File: src/rtl/ea_sequencer_pkg.sv
// Shared constants for the effective-address sequencer: addressing-mode codes,
// one-hot state encodings and the small address helpers used by the datapath.
package ea_sequencer_pkg;

   localparam logic [2:0] MODE_IMP  = 3'd0;
   localparam logic [2:0] MODE_IMM  = 3'd1;
   localparam logic [2:0] MODE_ZP   = 3'd2;
   localparam logic [2:0] MODE_ZPX  = 3'd3;
   localparam logic [2:0] MODE_ABS  = 3'd4;
   localparam logic [2:0] MODE_ABSX = 3'd5;
   localparam logic [2:0] MODE_IND  = 3'd6;
   localparam logic [2:0] MODE_INDY = 3'd7;

   // State bit positions, so the one-hot vector can be tested bit by bit.
   localparam int S_IDLE   = 0;
   localparam int S_OP_LO  = 1;
   localparam int S_OP_HI  = 2;
   localparam int S_IDX    = 3;
   localparam int S_PTR_LO = 4;
   localparam int S_PTR_HI = 5;
   localparam int S_FIX    = 6;

   localparam logic [6:0] ST_IDLE   = 7'b000_0001;
   localparam logic [6:0] ST_OP_LO  = 7'b000_0010;
   localparam logic [6:0] ST_OP_HI  = 7'b000_0100;
   localparam logic [6:0] ST_IDX    = 7'b000_1000;
   localparam logic [6:0] ST_PTR_LO = 7'b001_0000;
   localparam logic [6:0] ST_PTR_HI = 7'b010_0000;
   localparam logic [6:0] ST_FIX    = 7'b100_0000;

   // 8-bit index add; bit 8 is the carry that signals a page cross.
   function automatic logic [8:0] idx_add(input logic [7:0] base, input logic [7:0] idx);
      return {1'b0, base} + {1'b0, idx};
   endfunction

   // Next byte address without carrying into the high byte.
   function automatic logic [15:0] page_inc(input logic [15:0] addr);
      return {addr[15:8], addr[7:0] + 8'd1};
   endfunction

endpackage

File: src/rtl/ea_sequencer.sv
// Effective-address sequencer: walks the operand and pointer reads for one
// addressing mode and returns the effective address, updated PC and page-cross flag.
module ea_sequencer
   import ea_sequencer_pkg::*;
#(
   parameter logic        PAGE_PENALTY = 1'b1,
   parameter logic        IND_PAGE_BUG = 1'b1,
   parameter logic [15:0] ZP_BASE      = 16'h0000
) (
   input  logic        clk,
   input  logic        reset,
   input  logic        start,
   input  logic [2:0]  mode,
   input  logic [15:0] pc_in,
   input  logic [7:0]  index,
   input  logic [7:0]  rd_data,
   output logic [15:0] mem_addr,
   output logic        mem_rd,
   output logic        busy,
   output logic        done,
   output logic [15:0] ea,
   output logic [15:0] pc_out,
   output logic        page_cross
);

   logic [6:0]  state;
   logic [2:0]  mode_r;
   logic [15:0] pc_r;
   logic [7:0]  idx_r;
   logic [7:0]  lo_r;
   logic [7:0]  hi_r;
   logic [8:0]  sum;
   logic [7:0]  zp_hi;

   assign zp_hi  = ZP_BASE[15:8];
   // lo_r holds the operand low byte for ABSX/ZPX and the pointer low byte for INDY.
   assign sum    = idx_add(lo_r, idx_r);
   assign busy   = ~state[S_IDLE];
   assign mem_rd = ~state[S_IDLE];

   always_ff @(posedge clk or posedge reset) begin
      // NOTE: every register here uses non-blocking assignment so all next-state
      // values are computed from the same pre-edge snapshot.
      if (reset) begin
         state      <= ST_IDLE;
         mode_r     <= '0;
         pc_r       <= '0;
         idx_r      <= '0;
         lo_r       <= '0;
         hi_r       <= '0;
         mem_addr   <= '0;
         done       <= 1'b0;
         ea         <= '0;
         pc_out     <= '0;
         page_cross <= 1'b0;
      end else begin
         done <= 1'b0;
         case (1'b1)
            state[S_IDLE]: begin
               if (start) begin
                  mode_r <= mode;
                  pc_r   <= pc_in;
                  idx_r  <= index;
                  case (mode)
                     MODE_IMP: begin
                        done       <= 1'b1;
                        ea         <= '0;
                        pc_out     <= pc_in;
                        page_cross <= 1'b0;
                     end
                     MODE_IMM: begin
                        done       <= 1'b1;
                        ea         <= pc_in;
                        pc_out     <= pc_in + 16'd1;
                        page_cross <= 1'b0;
                     end
                     default: begin
                        state    <= ST_OP_LO;
                        mem_addr <= pc_in;
                     end
                  endcase
               end
            end

            state[S_OP_LO]: begin
               lo_r <= rd_data;
               case (mode_r)
                  MODE_ZP: begin
                     state      <= ST_IDLE;
                     done       <= 1'b1;
                     ea         <= {zp_hi, rd_data};
                     pc_out     <= pc_r + 16'd1;
                     page_cross <= 1'b0;
                  end
                  MODE_ZPX: begin
                     state    <= ST_IDX;
                     mem_addr <= {zp_hi, rd_data};
                  end
                  MODE_INDY: begin
                     state    <= ST_PTR_LO;
                     mem_addr <= {zp_hi, rd_data};
                  end
                  default: begin
                     state    <= ST_OP_HI;
                     mem_addr <= pc_r + 16'd1;
                  end
               endcase
            end

            state[S_OP_HI]: begin
               hi_r <= rd_data;
               case (mode_r)
                  MODE_ABS: begin
                     state      <= ST_IDLE;
                     done       <= 1'b1;
                     ea         <= {rd_data, lo_r};
                     pc_out     <= pc_r + 16'd2;
                     page_cross <= 1'b0;
                  end
                  MODE_ABSX: begin
                     if (sum[8] && PAGE_PENALTY) begin
                        state    <= ST_FIX;
                        mem_addr <= {rd_data, sum[7:0]};
                     end else begin
                        state      <= ST_IDLE;
                        done       <= 1'b1;
                        ea         <= {rd_data, lo_r} + {8'h00, idx_r};
                        pc_out     <= pc_r + 16'd2;
                        page_cross <= sum[8];
                     end
                  end
                  default: begin
                     state    <= ST_PTR_LO;
                     mem_addr <= {rd_data, lo_r};
                  end
               endcase
            end

            state[S_IDX]: begin
               // Zero-page indexing wraps inside the page, so no page cross.
               state      <= ST_IDLE;
               done       <= 1'b1;
               ea         <= {zp_hi, sum[7:0]};
               pc_out     <= pc_r + 16'd1;
               page_cross <= 1'b0;
            end

            state[S_PTR_LO]: begin
               lo_r  <= rd_data;
               state <= ST_PTR_HI;
               // INDY pointers always wrap in the zero page; IND wraps only on NMOS.
               if (IND_PAGE_BUG || mode_r == MODE_INDY) mem_addr <= page_inc(mem_addr);
               else                                     mem_addr <= mem_addr + 16'd1;
            end

            state[S_PTR_HI]: begin
               hi_r <= rd_data;
               if (mode_r == MODE_INDY && sum[8] && PAGE_PENALTY) begin
                  state    <= ST_FIX;
                  mem_addr <= {rd_data, sum[7:0]};
               end else if (mode_r == MODE_INDY) begin
                  state      <= ST_IDLE;
                  done       <= 1'b1;
                  ea         <= {rd_data, lo_r} + {8'h00, idx_r};
                  pc_out     <= pc_r + 16'd1;
                  page_cross <= sum[8];
               end else begin
                  state      <= ST_IDLE;
                  done       <= 1'b1;
                  ea         <= {rd_data, lo_r};
                  pc_out     <= pc_r + 16'd2;
                  page_cross <= 1'b0;
               end
            end

            state[S_FIX]: begin
               state      <= ST_IDLE;
               done       <= 1'b1;
               ea         <= {hi_r, lo_r} + {8'h00, idx_r};
               pc_out     <= (mode_r == MODE_INDY) ? pc_r + 16'd1 : pc_r + 16'd2;
               page_cross <= 1'b1;
            end

            default: state <= ST_IDLE;
         endcase
      end
   end

endmodule

File: config.mk
export PLATFORM = ihp-sg13g2
export DESIGN_NAME = ea_sequencer
export DESIGN_NICKNAME = d
export VERILOG_FILES = /design/src/rtl/ea_sequencer_pkg.sv /design/src/rtl/ea_sequencer.sv
export SDC_FILE = /design/constraint.sdc
export NUM_CORES = 1
export LEC_CHECK = 0
export BUFFER_PORTS_ARGS = -buffer_cell sg13g2_buf_2
export CORE_UTILIZATION = 40
export DETAILED_ROUTE_END_ITERATION = 8
export PLACE_DENSITY = 0.6
export SYNTH_ARGS = -nofsm -noshare
export SYNTH_HDL_FRONTEND = slang
export SYNTH_SLANG_ARGS = --single-unit
File: constraint.sdc
create_clock -name clk -period 2.4 [get_ports clk]
set_clock_uncertainty 0.15 [all_clocks]
set_input_delay 0.24 -clock clk [delete_from_list [all_inputs] [get_ports clk]]
set_output_delay 0.24 -clock clk [all_outputs]
set_load 0.03 [all_outputs]
* Word level (Yosys, flattened, before mapping) *
Cells that the tools add are included.

word-level totals
  bits in registers = 100
  input bits = 38
  output and inout bits = 52
  word-level logic and storage cells = 152

operators by class
  add/subtract/negate cells = 7
  equal/unequal tests = 24
  muxes and demuxes = 87
  bitwise logic cells = 2
  reduce and logical (&&, ||, !) cells = 19

operator list
  kind                     count
  $mux W16                 34
  $pmux W16 S2             6
  $mux W7                  10
  $mux W8                  8
  $add A16 B1 Y16 const B  2
  $add A16 B8 Y16          2
  $mux W1                  25
  $reduce_and A8 Y1        3
  $add A16 B2 Y16 const B  1
  $ne A5 B5 Y1 const B     3
  $pmux W5 S3              1
  $ne A2 B2 Y1 const B     7
  $pmux W7 S2              1
  $ne A4 B4 Y1 const B     3
  $reduce_bool A5 Y1       2
  $add A8 B8 Y9            1
  $eq A3 B3 Y1 const B     3
  $reduce_and A9 Y1        1
  $add A8 B1 Y8 const B    1
  $reduce_bool A4 Y1       2
  $eq A3 B2 Y1 const B     2
  $ne A6 B6 Y1 const B     1
  $reduce_bool A6 Y1       1
  $ne A5 B3 Y1 const B     1
  13 further kinds         18

* Longest topological paths before layout *
Gate-level depths: netlist of the first run.

  word-level depth = 9
  mapped depth = 12
  gate-level depth less buffers = 8

* Worst setup path after synthesis of the first run *
No wires, ideal clock.

  path kind = register to register
  start = register lo_r[0]
  end = register mem_addr[10]
  library setup time = 0.122 ns
  arrival = 1.371 ns
  data required time = 2.128 ns
  path slack = 0.757 ns
  stages on the path, launching flop included = 13
  buffers on the path = 5
  period minus slack after synthesis = 1.643 ns
  cells stage by stage = dfrbpq_1 buf_8 a22oi_1 or2_1 buf_4 a221oi_1 buf_2 a21o_1 buf_4 nand3_1 a21oi_1 buf_4 mux2_1

between the ends
  cells in the longest elaborated chain, start to end = 4
  elaborated cells between the ends (all ways) = 5
  classes of those cells = add/sub (1); eq/ne (1); reduce/logical (3)

RTL lines
  element                                 line                    source
  start: declaration                      ea_sequencer.sv:30      logic [7:0] lo_r;
  start signal: assignment                ea_sequencer.sv:86      lo_r <= rd_data;
  start signal: assignment                ea_sequencer.sv:149     lo_r <= rd_data;
  $add A8 B8 Y9 (*)                       ea_sequencer_pkg.sv:33  return {1'b0, base} + {1'b0, idx};
  $logic_and A1 B1 Y1                     ea_sequencer.sv:158     if (mode_r == MODE_INDY && sum[8] && PAGE_PENALTY) begin
  $reduce_bool A4 Y1 (no source line)     n/a
  $reduce_and A9 Y1 (no source line) (*)  n/a
  end signal: assignment                  ea_sequencer.sv:152     if (IND_PAGE_BUG || mode_r == MODE_INDY) mem_addr <= page_inc(mem_addr);
  end signal: assignment                  ea_sequencer.sv:153     else mem_addr <= mem_addr + 16'd1;
  end signal: assignment                  ea_sequencer.sv:160     mem_addr <= {rd_data, sum[7:0]};
  end: declaration                        ea_sequencer.sv:17      output logic [15:0] mem_addr,

Mark *: on every way between the ends. The rest lies on a longest branch, timed or not.
A chain may end at the register's enable or synchronous reset.

* Final worst setup path of the first run *
  start = register lo_r[3]
  end = register mem_addr[4]

between the ends
  cells in the longest elaborated chain, start to end = 8
  elaborated cells between the ends (all ways) = 14
  classes of those cells = add/sub (1); eq/ne (1); mux (9); reduce/logical (3)

RTL lines
  element                 line                    source
  $add A8 B8 Y9 (*)       ea_sequencer_pkg.sv:33
  $mux W16                ea_sequencer.sv:158
  $mux W16 (6 in a row)   ea_sequencer.sv:58      case (1'b1)
  end signal: assignment  ea_sequencer.sv:79      mem_addr <= pc_in;
  end signal: assignment  ea_sequencer.sv:97      mem_addr <= {zp_hi, rd_data};
  end signal: assignment  ea_sequencer.sv:101     mem_addr <= {zp_hi, rd_data};

Mark *: on every way between the ends. The rest lies on a longest branch, timed or not. The select of a mux whose other input is x is not followed.

==> impl_metrics.csv, run 1 <==
group,metric,value,unit
run_status,status,"finished, violations left",
run_status,violations,"fanout limit",
worst_hold_path,worst_hold_path_type,"primary input to flop",
critical_path,critPathCaptureType,"flop",
synth,synthDistinctLibCells,34,
finish,n_antenna_cell,0,
routing,wire_per_inst,31.2,um
synth,syn_area,13700,um^2
power,ir_worst_vdd,0.0217,V
finish,area_delta_synth_final,9.90,%
finish,layout_commonest_cell,"dfrbpq_1",
timing,fin_hold_ws,41.7,ps
routing,vias_per_cell,6.70,
global_route,grt_usage,8.99,%
floorplan,io_pins,90,
place,numPlacedInstances,1000,
critical_path,critPathLaunchType,"flop",
critical_path,reg2reg_depth,9,
global_route,antenna_found_initial,0,
synth,synth_top_cell_area_share,35.8,%
clocking,cts_htree_levels,4,
timing,worst-slew-pin-transition,453,ps
synth,synth-main-ff-cell,"dfrbpq_1",
timing,slew_headroom,81.9,%
place,io_buffers,89,
timing,fanout_violations,1,
floorplan,core,33400,um^2
floorplan,rows,48,
synth,synth_fp_nets,976,
global_route,grt_max_degree,17,
place,place.gp.congestion,0.484,
routing,vias,6998,
worst_hold_path,min_to,"pc_r[13]",
worst_hold_path,hold_start,"pc_in[13]",
clocking,clk_path_buf_depth,2,
synth,ys_seq_elements,100,
finish,mostFrequentLayoutCells,"100 x dfrbpq_1, 90 x buf_2, 85 x nand2_1, 84 x buf_1, 82 x o21ai_1",
synth,synthTopCellsByArea,"dfrbpq_1 36%, mux2_1 9.3%, o21ai_1 5.4%, nand2_1 4.5%, xnor2_1 3.9%",
synth,syn_inst,938,
critical_path,critPathRequiredTime,2430,ps
timing,finalCritPeriodShare,92.2,%
timing,min_period,2210,ps
synth,yosysSeqAreaShare,35.8,%
floorplan,start_util,40.9,%
finish,finalNonFillerCells,1044,
routing,drtIter0Drc,477,
critical_path,r2r-start,"lo_r[3]",
synth,synth-warning-count,1,
timing,drv_slew,0,
floorplan,well_tap_count,0,
timing,fmax,452,MHz
power,total_leakage_power,1230,nW
clocking,cts_tree,"done",
floorplan,die_h,220,um
clocking,cts_setup_buffers,0,
critical_path,arrival,2240,ps
clocking,cts-root-buf,"buf_8",
clocking,numCtsBuffers,17,
global_route,grt_overflow,0,
floorplan,die-area,48300,um^2
worst_hold_path,worstHoldPathCells,2,
timing,grt_setup_unrepaired,"no",
critical_path,worstPathMaxFanout,8,
clocking,clkTransAtPathRegs,30,ps
global_route,grt_pass1_vias,7070,
power,pwr_density_cell,703,nW/um^2
routing,ant_nets,0,
run,cap_violations,0,
synth,postSynthAreaPerCell,14.6,um^2
routing,drt_wl_total,32.6,mm
critical_path,path_class,"flop to flop",
clocking,clock_latency,310,ps
critical_path,r2r_end,"mem_addr[4]",
synth,yosys.area.top_type,"dfrbpq_1",
timing,fin_setup_tns,0,ps
global_route,grt_pass1_wl,49.1,mm
routing,firstDrtPassIters,5,
timing,setup_violations,0,
place,hpwlAfterDp,25.9,mm
finish,drive_above_1_share,11.4,%
critical_path,rrSetupSlack,190,ps
routing,drc,0,
timing,hold_viol,0,
floorplan,dieWidth,220,um
finish,nets,1072,
clocking,clock-sinks,100,
[sequential cells by signal, summed over array words and instances, names as in the netlist]
name,count
mem_addr,16
hi_r,8
lo_r,8
idx_r,8
pc_out,16
done,1
state,7
page_cross,1
pc_r,16
ea,16
mode_r,3
[metal layers]
| layer | GRT usage, % | wire length, um | part of all wire (%) |
|---|---|---|---|
| Metal3 | 14.7 | 15100 | 46 |
| Metal5 | 0 | 0 | 0 |
| Metal4 | 0.328 | 1600 | 4.9 |
| Metal2 | 21.6 | 15900 | 49 |
[metrics by stage]
stage / power, mW / area, um^2 / util (%) / setup slack, ps
global route: 11.2 / 15000 / 44.9 / 32.2
finish: 10.6 / 15000 / 44.9 / 188
global placement: 8.97 / 14000 / 41.8 / 308
CTS: 10.6 / 15000 / 44.7 / 225
floorplan: 7.97 / 13700 / - / 80.4
detailed placement: 8.97 / 14000 / 41.8 / 258
[cell families (layout without fill, tap and decap cells)]
family | after synthesis | after routing | share of synthesized area, %
mux | 70 | 70 | 9.29
flops | 100 | 100 | 35.8
xor+xnor | 67 | 67 | 7.11
simple gates | 329 | 329 | 21.7
buf+inv | 164 | 270 | 10.5
compound gates | 208 | 208 | 15.6
[cell type report]
type	count	area, um^2
Fill cell	2058	18400
Multi-Input combinational cell	674	7340
Sequential cell	100	4900
Timing Repair Buffer	190	1690
Clock buffer	17	749
Inverter	51	285
Clock inverter	12	65.3
[power breakdown]
group / total [mW] / switching [mW] / internal (mW)
logic: 5.03 / 2.98 / 2.05
clock network: 1.53 / 0.519 / 1.01
registers: 3.99 / 0.551 / 3.44
[cells in the mapped netlist, types with 23 or more instances]
master / number
nor3_1: 28
nand2_1: 85
inv_1: 49
a22oi_1: 40
a21oi_1: 51
dfrbpq_1: 100
nor2_1: 65
buf_2: 32
o21ai_1: 82
mux2_1: 70
buf_1: 59
a221oi_1: 23
xor2_1: 30
xnor2_1: 37
nand3_1: 32
[what timing repair did]
action,4_1_cts,5_1_grt
resized for setup,0,0
hold buffers,11,4
hold endpoints to repair,11,4
[critical path: stages, from the launching register on]
cell	delay, ps
dfrbpq_1	260
a22oi_1	190
and2_1	110
a221oi_1	390
a21o_1	290
a22oi_1	150
buf_1	160
buf_1	150
inv_2	80
mux2_1	160
[worst max path at each step]
stage                 start     endpoint  slack [ps]
floorplan             reset         done          80
global placement    lo_r[0]  mem_addr[4]         310
detailed placement  lo_r[0]  mem_addr[3]         260
CTS                 lo_r[3]  mem_addr[3]         220
global route        lo_r[3]  mem_addr[3]          30
finish              lo_r[3]  mem_addr[4]         190
Note: power is estimated with default switching activity, not from simulation.
==> run 2: changes to the inputs <==
- PLACE_DENSITY: 0.6 -> default
- PLACE_DENSITY_LB_ADDON: default -> 0.08
- RECOVER_POWER: default -> 50
==> impl_metrics.csv, run 2 (synthesis gave the netlist of run 1 again) <==
group,metric,value,unit
finish,nets,1081,
worst_hold_path,worstHoldPathCells,2,
floorplan,die_h,220,um
clocking,numCtsBuffers,17,
worst_hold_path,worst_hold_path_type,"primary input to flop",
finish,area_delta_synth_final,10.4,%
critical_path,reg2reg_depth,10,
place,place_area,14000,um^2
floorplan,dieWidth,220,um
floorplan,start_util,40.9,%
timing,finalCritPeriodShare,88.5,%
routing,wire_per_inst,32.8,um
global_route,grt_overflow,0,
worst_hold_path,min_to,"pc_r[0]",
routing,drtIter0Drc,326,
clocking,clock-sinks,100,
routing,vias_per_cell,6.67,
floorplan,io_pins,90,
critical_path,r2r_end,"mem_addr[1]",
critical_path,critPathLaunchType,"flop",
clocking,cts_htree_levels,4,
routing,firstDrtPassIters,4,
timing,hold_viol,0,
power,pwr_density_cell,706,nW/um^2
run,cap_violations,0,
run_status,violations,"fanout limit",
clocking,clkTransAtPathRegs,30,ps
global_route,grt_pass1_vias,7333,
routing,ant_nets,0,
timing,min_period,2120,ps
global_route,antenna_found_initial,0,
finish,final_cell_area,15100,um^2
global_route,grt_max_degree,17,
place,place.gp.congestion,0.486,
worst_hold_path,hold_start,"pc_in[0]",
finish,drive_above_1_share,9.40,%
clocking,clk_path_buf_depth,2,
timing,drv_slew,0,
place,hpwlAfterDp,27.4,mm
finish,mostFrequentLayoutCells,"108 x buf_1, 100 x dfrbpq_1, 85 x nand2_1, 82 x o21ai_1, 71 x buf_2",
power,total_leakage_power,1220,nW
routing,drt_wl_total,34.6,mm
floorplan,core,33400,um^2
timing,setup_violations,0,
place,io_buffers,89,
critical_path,critPathRequiredTime,2420,ps
clocking,cts-root-buf,"buf_8",
critical_path,arrival,2140,ps
timing,slew_headroom,85.2,%
global_route,grt_usage,9.61,%
critical_path,r2r-start,"state[1]",
routing,drc,0,
floorplan,well_tap_count,0,
timing,fmax,471,MHz
critical_path,rrSetupSlack,280,ps
floorplan,die-area,48300,um^2
routing,vias,7024,
floorplan,rows,48,
clocking,cts_tree,"done",
global_route,grt_pass1_wl,52.2,mm
clocking,post_cts_resized,0,
clocking,clock_latency,320,ps
critical_path,worstPathMaxFanout,7,
run_status,status,"finished, violations left",
timing,fin_setup_tns,0,ps
critical_path,path_class,"flop to flop",
timing,fanout_violations,1,
timing,grt_setup_unrepaired,"no",
finish,utilization,45.1,%
power,ir_worst_vdd,0.00675,V
finish,layout_commonest_cell,"buf_1",
timing,worst-slew-pin-transition,371,ps
critical_path,critPathCaptureType,"flop",
timing,fin_hold_ws,50.5,ps
finish,n_antenna_cell,0,
==> run 2: cell count changes in the layout (fill, tap and decap cells not counted), sizes merged <==
cell / delta
buf: +4
dlygate4sd3: +5
==> run 2: final cells by class <==
class                      count  area [um^2]
clock buffer                  17          749
clock inverter                12         65.3
fill                        2064        18300
inverter                      51          285
multi-input combinational    674         7340
sequential                   100         4900
timing repair buffer         199         1750
==> run 2: worst max path at each step <==
| stage | startpoint | end | slack [ps] |
|---|---|---|---|
| after floorplan | reset | done | 80 |
| after global placement | state[1] | mem_addr[1] | 300 |
| after detailed placement | state[1] | mem_addr[1] | 340 |
| after CTS | state[1] | mem_addr[1] | 320 |
| after global routing | state[0] | mem_addr[1] | 120 |
| final | state[1] | mem_addr[1] | 280 |
==> run 2: what timing repair did <==
action	in CTS	in global routing
setup buffers	0	0
hold buffers	11	9
hold endpoints to repair	11	10
==> run 2: power breakdown <==
group	internal [mW]	switching, mW	total [mW]
Combinational	2.04	3.07	5.10
Sequential	3.44	0.556	4.00
Clock	1.02	0.542	1.56
Total	6.50	4.16	10.7
==> run 2: through the flow <==
step                      setup WS (ps)  cells  power (mW)
after floorplan                    80.4    938        7.97
after global placement              303   1004        9.13
after detailed placement            338   1004        9.10
after CTS                           318   1044        10.7
after global routing                116   1053        11.3
final                               276   1053        10.7
==> run 2: worst max-delay path, stage by stage (launching register included) <==
cell      delay, ps
dfrbpq_1        220
buf_2           130
nand2b_1        200
nor2_1          290
nand2_1         250
and2_1          130
a22oi_1         130
buf_1           220
buf_1           160
nand2_1          70
o21ai_1          40
==> run 2: layer usage <==
| metal | global-route usage (%) | vias up | routed length (um) |
|---|---|---|---|
| Metal1 | - | 3536 | - |
| Metal2 | 22.4 | 3340 | 17000 |
| Metal3 | 16.4 | 141 | 16600 |
| Metal4 | 0.264 | 7 | 879 |
| Metal5 | 0 | - | 83 |
==> run 3: changes to the inputs <==
- BUFFER_PORTS_ARGS: -buffer_cell sg13g2_buf_2 -> -buffer_cell sg13g2_buf_4
- CELL_PAD_IN_SITES_DETAIL_PLACEMENT: default -> 2
- CELL_PAD_IN_SITES_GLOBAL_PLACEMENT: default -> 2
- CORE_UTILIZATION: 40 -> 35
- SETUP_SLACK_MARGIN: default -> 0.5
==> impl_metrics.csv, run 3 (synthesis gave the netlist of run 1 again) <==
group,metric,value,unit
run_status,status,"finished, violations left",
run_status,violations,"fanout limit",
critical_path,path_class,"flop to flop",
clocking,cts-root-buf,"buf_8",
floorplan,die-area,54100,um^2
power,total_leakage_power,1430,nW
routing,ant_nets,0,
timing,slew_headroom,83.7,%
timing,fin_ws,518,ps
critical_path,critPathRequiredTime,2420,ps
finish,mostFrequentLayoutCells,"147 x buf_1, 83 x dfrbpq_1, 82 x o21ai_1, 81 x nand2_1, 76 x buf_4",
routing,firstDrtPassIters,4,
critical_path,critPathCaptureType,"flop",
clocking,clk_path_buf_depth,2,
worst_hold_path,hold_start,"rd_data[7]",
critical_path,r2r-start,"lo_r[3]",
routing,wl_metal4,1.51,mm
critical_path,worstPathMaxFanout,7,
finish,multi_input_area,7510,um^2
critical_path,critical_path.startpoint,"lo_r[3]",
timing,drv_slew,0,
routing,vias_per_cell,6.72,
floorplan,well_tap_count,0,
clocking,cts_htree_levels,4,
timing,hold_viol,0,
routing,route.metal3.wl,18.3,mm
place,hpwlAfterDp,31.8,mm
routing,drt_wl_total,41.7,mm
worst_hold_path,worst_hold_path_type,"primary input to flop",
finish,regArea,4930,um^2
floorplan,io_pins,90,
routing,vias,7544,
power,swShare,39.3,%
timing,grt_setup_unrepaired,"yes",
power,clockPowerShare,13.4,%
finish,utilization,43.1,%
timing,setup_violations,0,
floorplan,dieWidth,233,um
power,switching_power,4.64,mW
global_route,grt_max_degree,17,
floorplan,rows,51,
clocking,cts_tree,"done",
place,place.gp.congestion,0.471,
finish,drive_above_1_share,15.8,%
timing,fanout_violations,1,
place,place_ws,209,ps
power,pwr_density_cell,721,nW/um^2
routing,wire_per_inst,37.2,um
global_route,grt_pass1_wl,60.3,mm
finish,n_antenna_cell,0,
timing,fin_setup_tns,0,ps
finish,layout_commonest_cell,"buf_1",
clocking,clkTransAtPathRegs,30,ps
timing,finalCritPeriodShare,78.4,%
place,io_buffers,89,
timing,worst-slew-pin-transition,408,ps
routing,drtIter0Drc,492,
run,cap_violations,0,
finish,fill_cells,2534,
floorplan,start_util,36.0,%
timing,min_period,1880,ps
critical_path,critPathLaunchType,"flop",
power,intPower,7.17,mW
global_route,antenna_found_initial,0,
clocking,numCtsBuffers,17,
clocking,clock_latency,310,ps
power,pwr-share-seq,34.2,%
power,ir_worst_vdd,0.0120,V
floorplan,die_h,233,um
critical_path,arrival,1900,ps
global_route,grt_usage,9.84,%
power,total_power,11.8,mW
global_route,grt_overflow,0,
timing,fmax,531,MHz
finish,nets,1150,
global_route,grt_pass1_vias,7781,
floorplan,core,38000,um^2
power,pwr-share-comb,52.5,%
clocking,clock-sinks,100,
routing,drc,0,
routing,drt-metal2-wl,21.9,mm
finish,area_delta_synth_final,19.9,%
[run 3: through the flow]
| stage | instance area (um^2) | std cells | hold slack (ps) |
|---|---|---|---|
| 2_1_floorplan | 13700 | 938 | 111 |
| 3_3_place_gp | 14500 | 1004 | 127 |
| 3_5_place_dp | 14500 | 1004 | 132 |
| 4_1_cts | 15900 | 1081 | 0.130 |
| 5_1_grt | 16400 | 1122 | 3.19 |
| 6_report | 16400 | 1122 | 11.0 |
[run 3: layout make-up]
type	instances	share of cell area [%]
clock buffer	17	4.57
clock inverter	12	0.399
timing repair buffer	268	17.4
inverter	51	1.74
multi-input combinational	674	45.8
sequential	100	30.1
[run 3: power by group through the flow]
stage	clock network [mW]	registers, mW	logic (mW)
after detailed placement	0	4.06	5.42
after floorplan	0	4.06	3.91
final	1.58	4.04	6.20
after global placement	0	4.03	5.31
after global routing	1.67	4.13	6.72
after CTS	1.61	4.05	5.74
[run 3: final timing paths]
check | to | slack (ps) | cells after the start
max | ea[3] | 520 | 11
min | hi_r[7] | 10 | 3
max reg2reg | ea[3] | 520 | 11
min reg2reg | pc_out[13] | 130 | 2
max in group asynchronous | pc_r[7] | 1240 | 4
min in group asynchronous | ea[9] | 240 | 2
[run 3: what timing repair did]
item                                    4_1_cts  5_1_grt
gates resized for setup                      29       60
hold buffers                                 18        1
setup buffers                                30       40
pin swaps                                    15       29
hold endpoints to repair                     18        1
endpoints found under the setup margin       50       67
[run 3: worst max-delay path, cell delays in order, from the launching register on]
cell      delay [ps]
dfrbpq_2         200
a22oi_1          180
buf_1            140
nand2_2           50
o21ai_1           80
buf_2            130
nor3_2            50
or4_1            290
inv_4            130
buf_8            100
and4_1           140
a22oi_1           90
[run 3: routing by layer]
metal   GRT usage, %  vias to the layer above  part of all wire [%]
Metal1             -                     3666                     -
Metal2          24.1                     3665                    52
Metal3          15.9                      213                    44
Metal4         0.193                        0                   3.6
Metal5             0                        -                     0
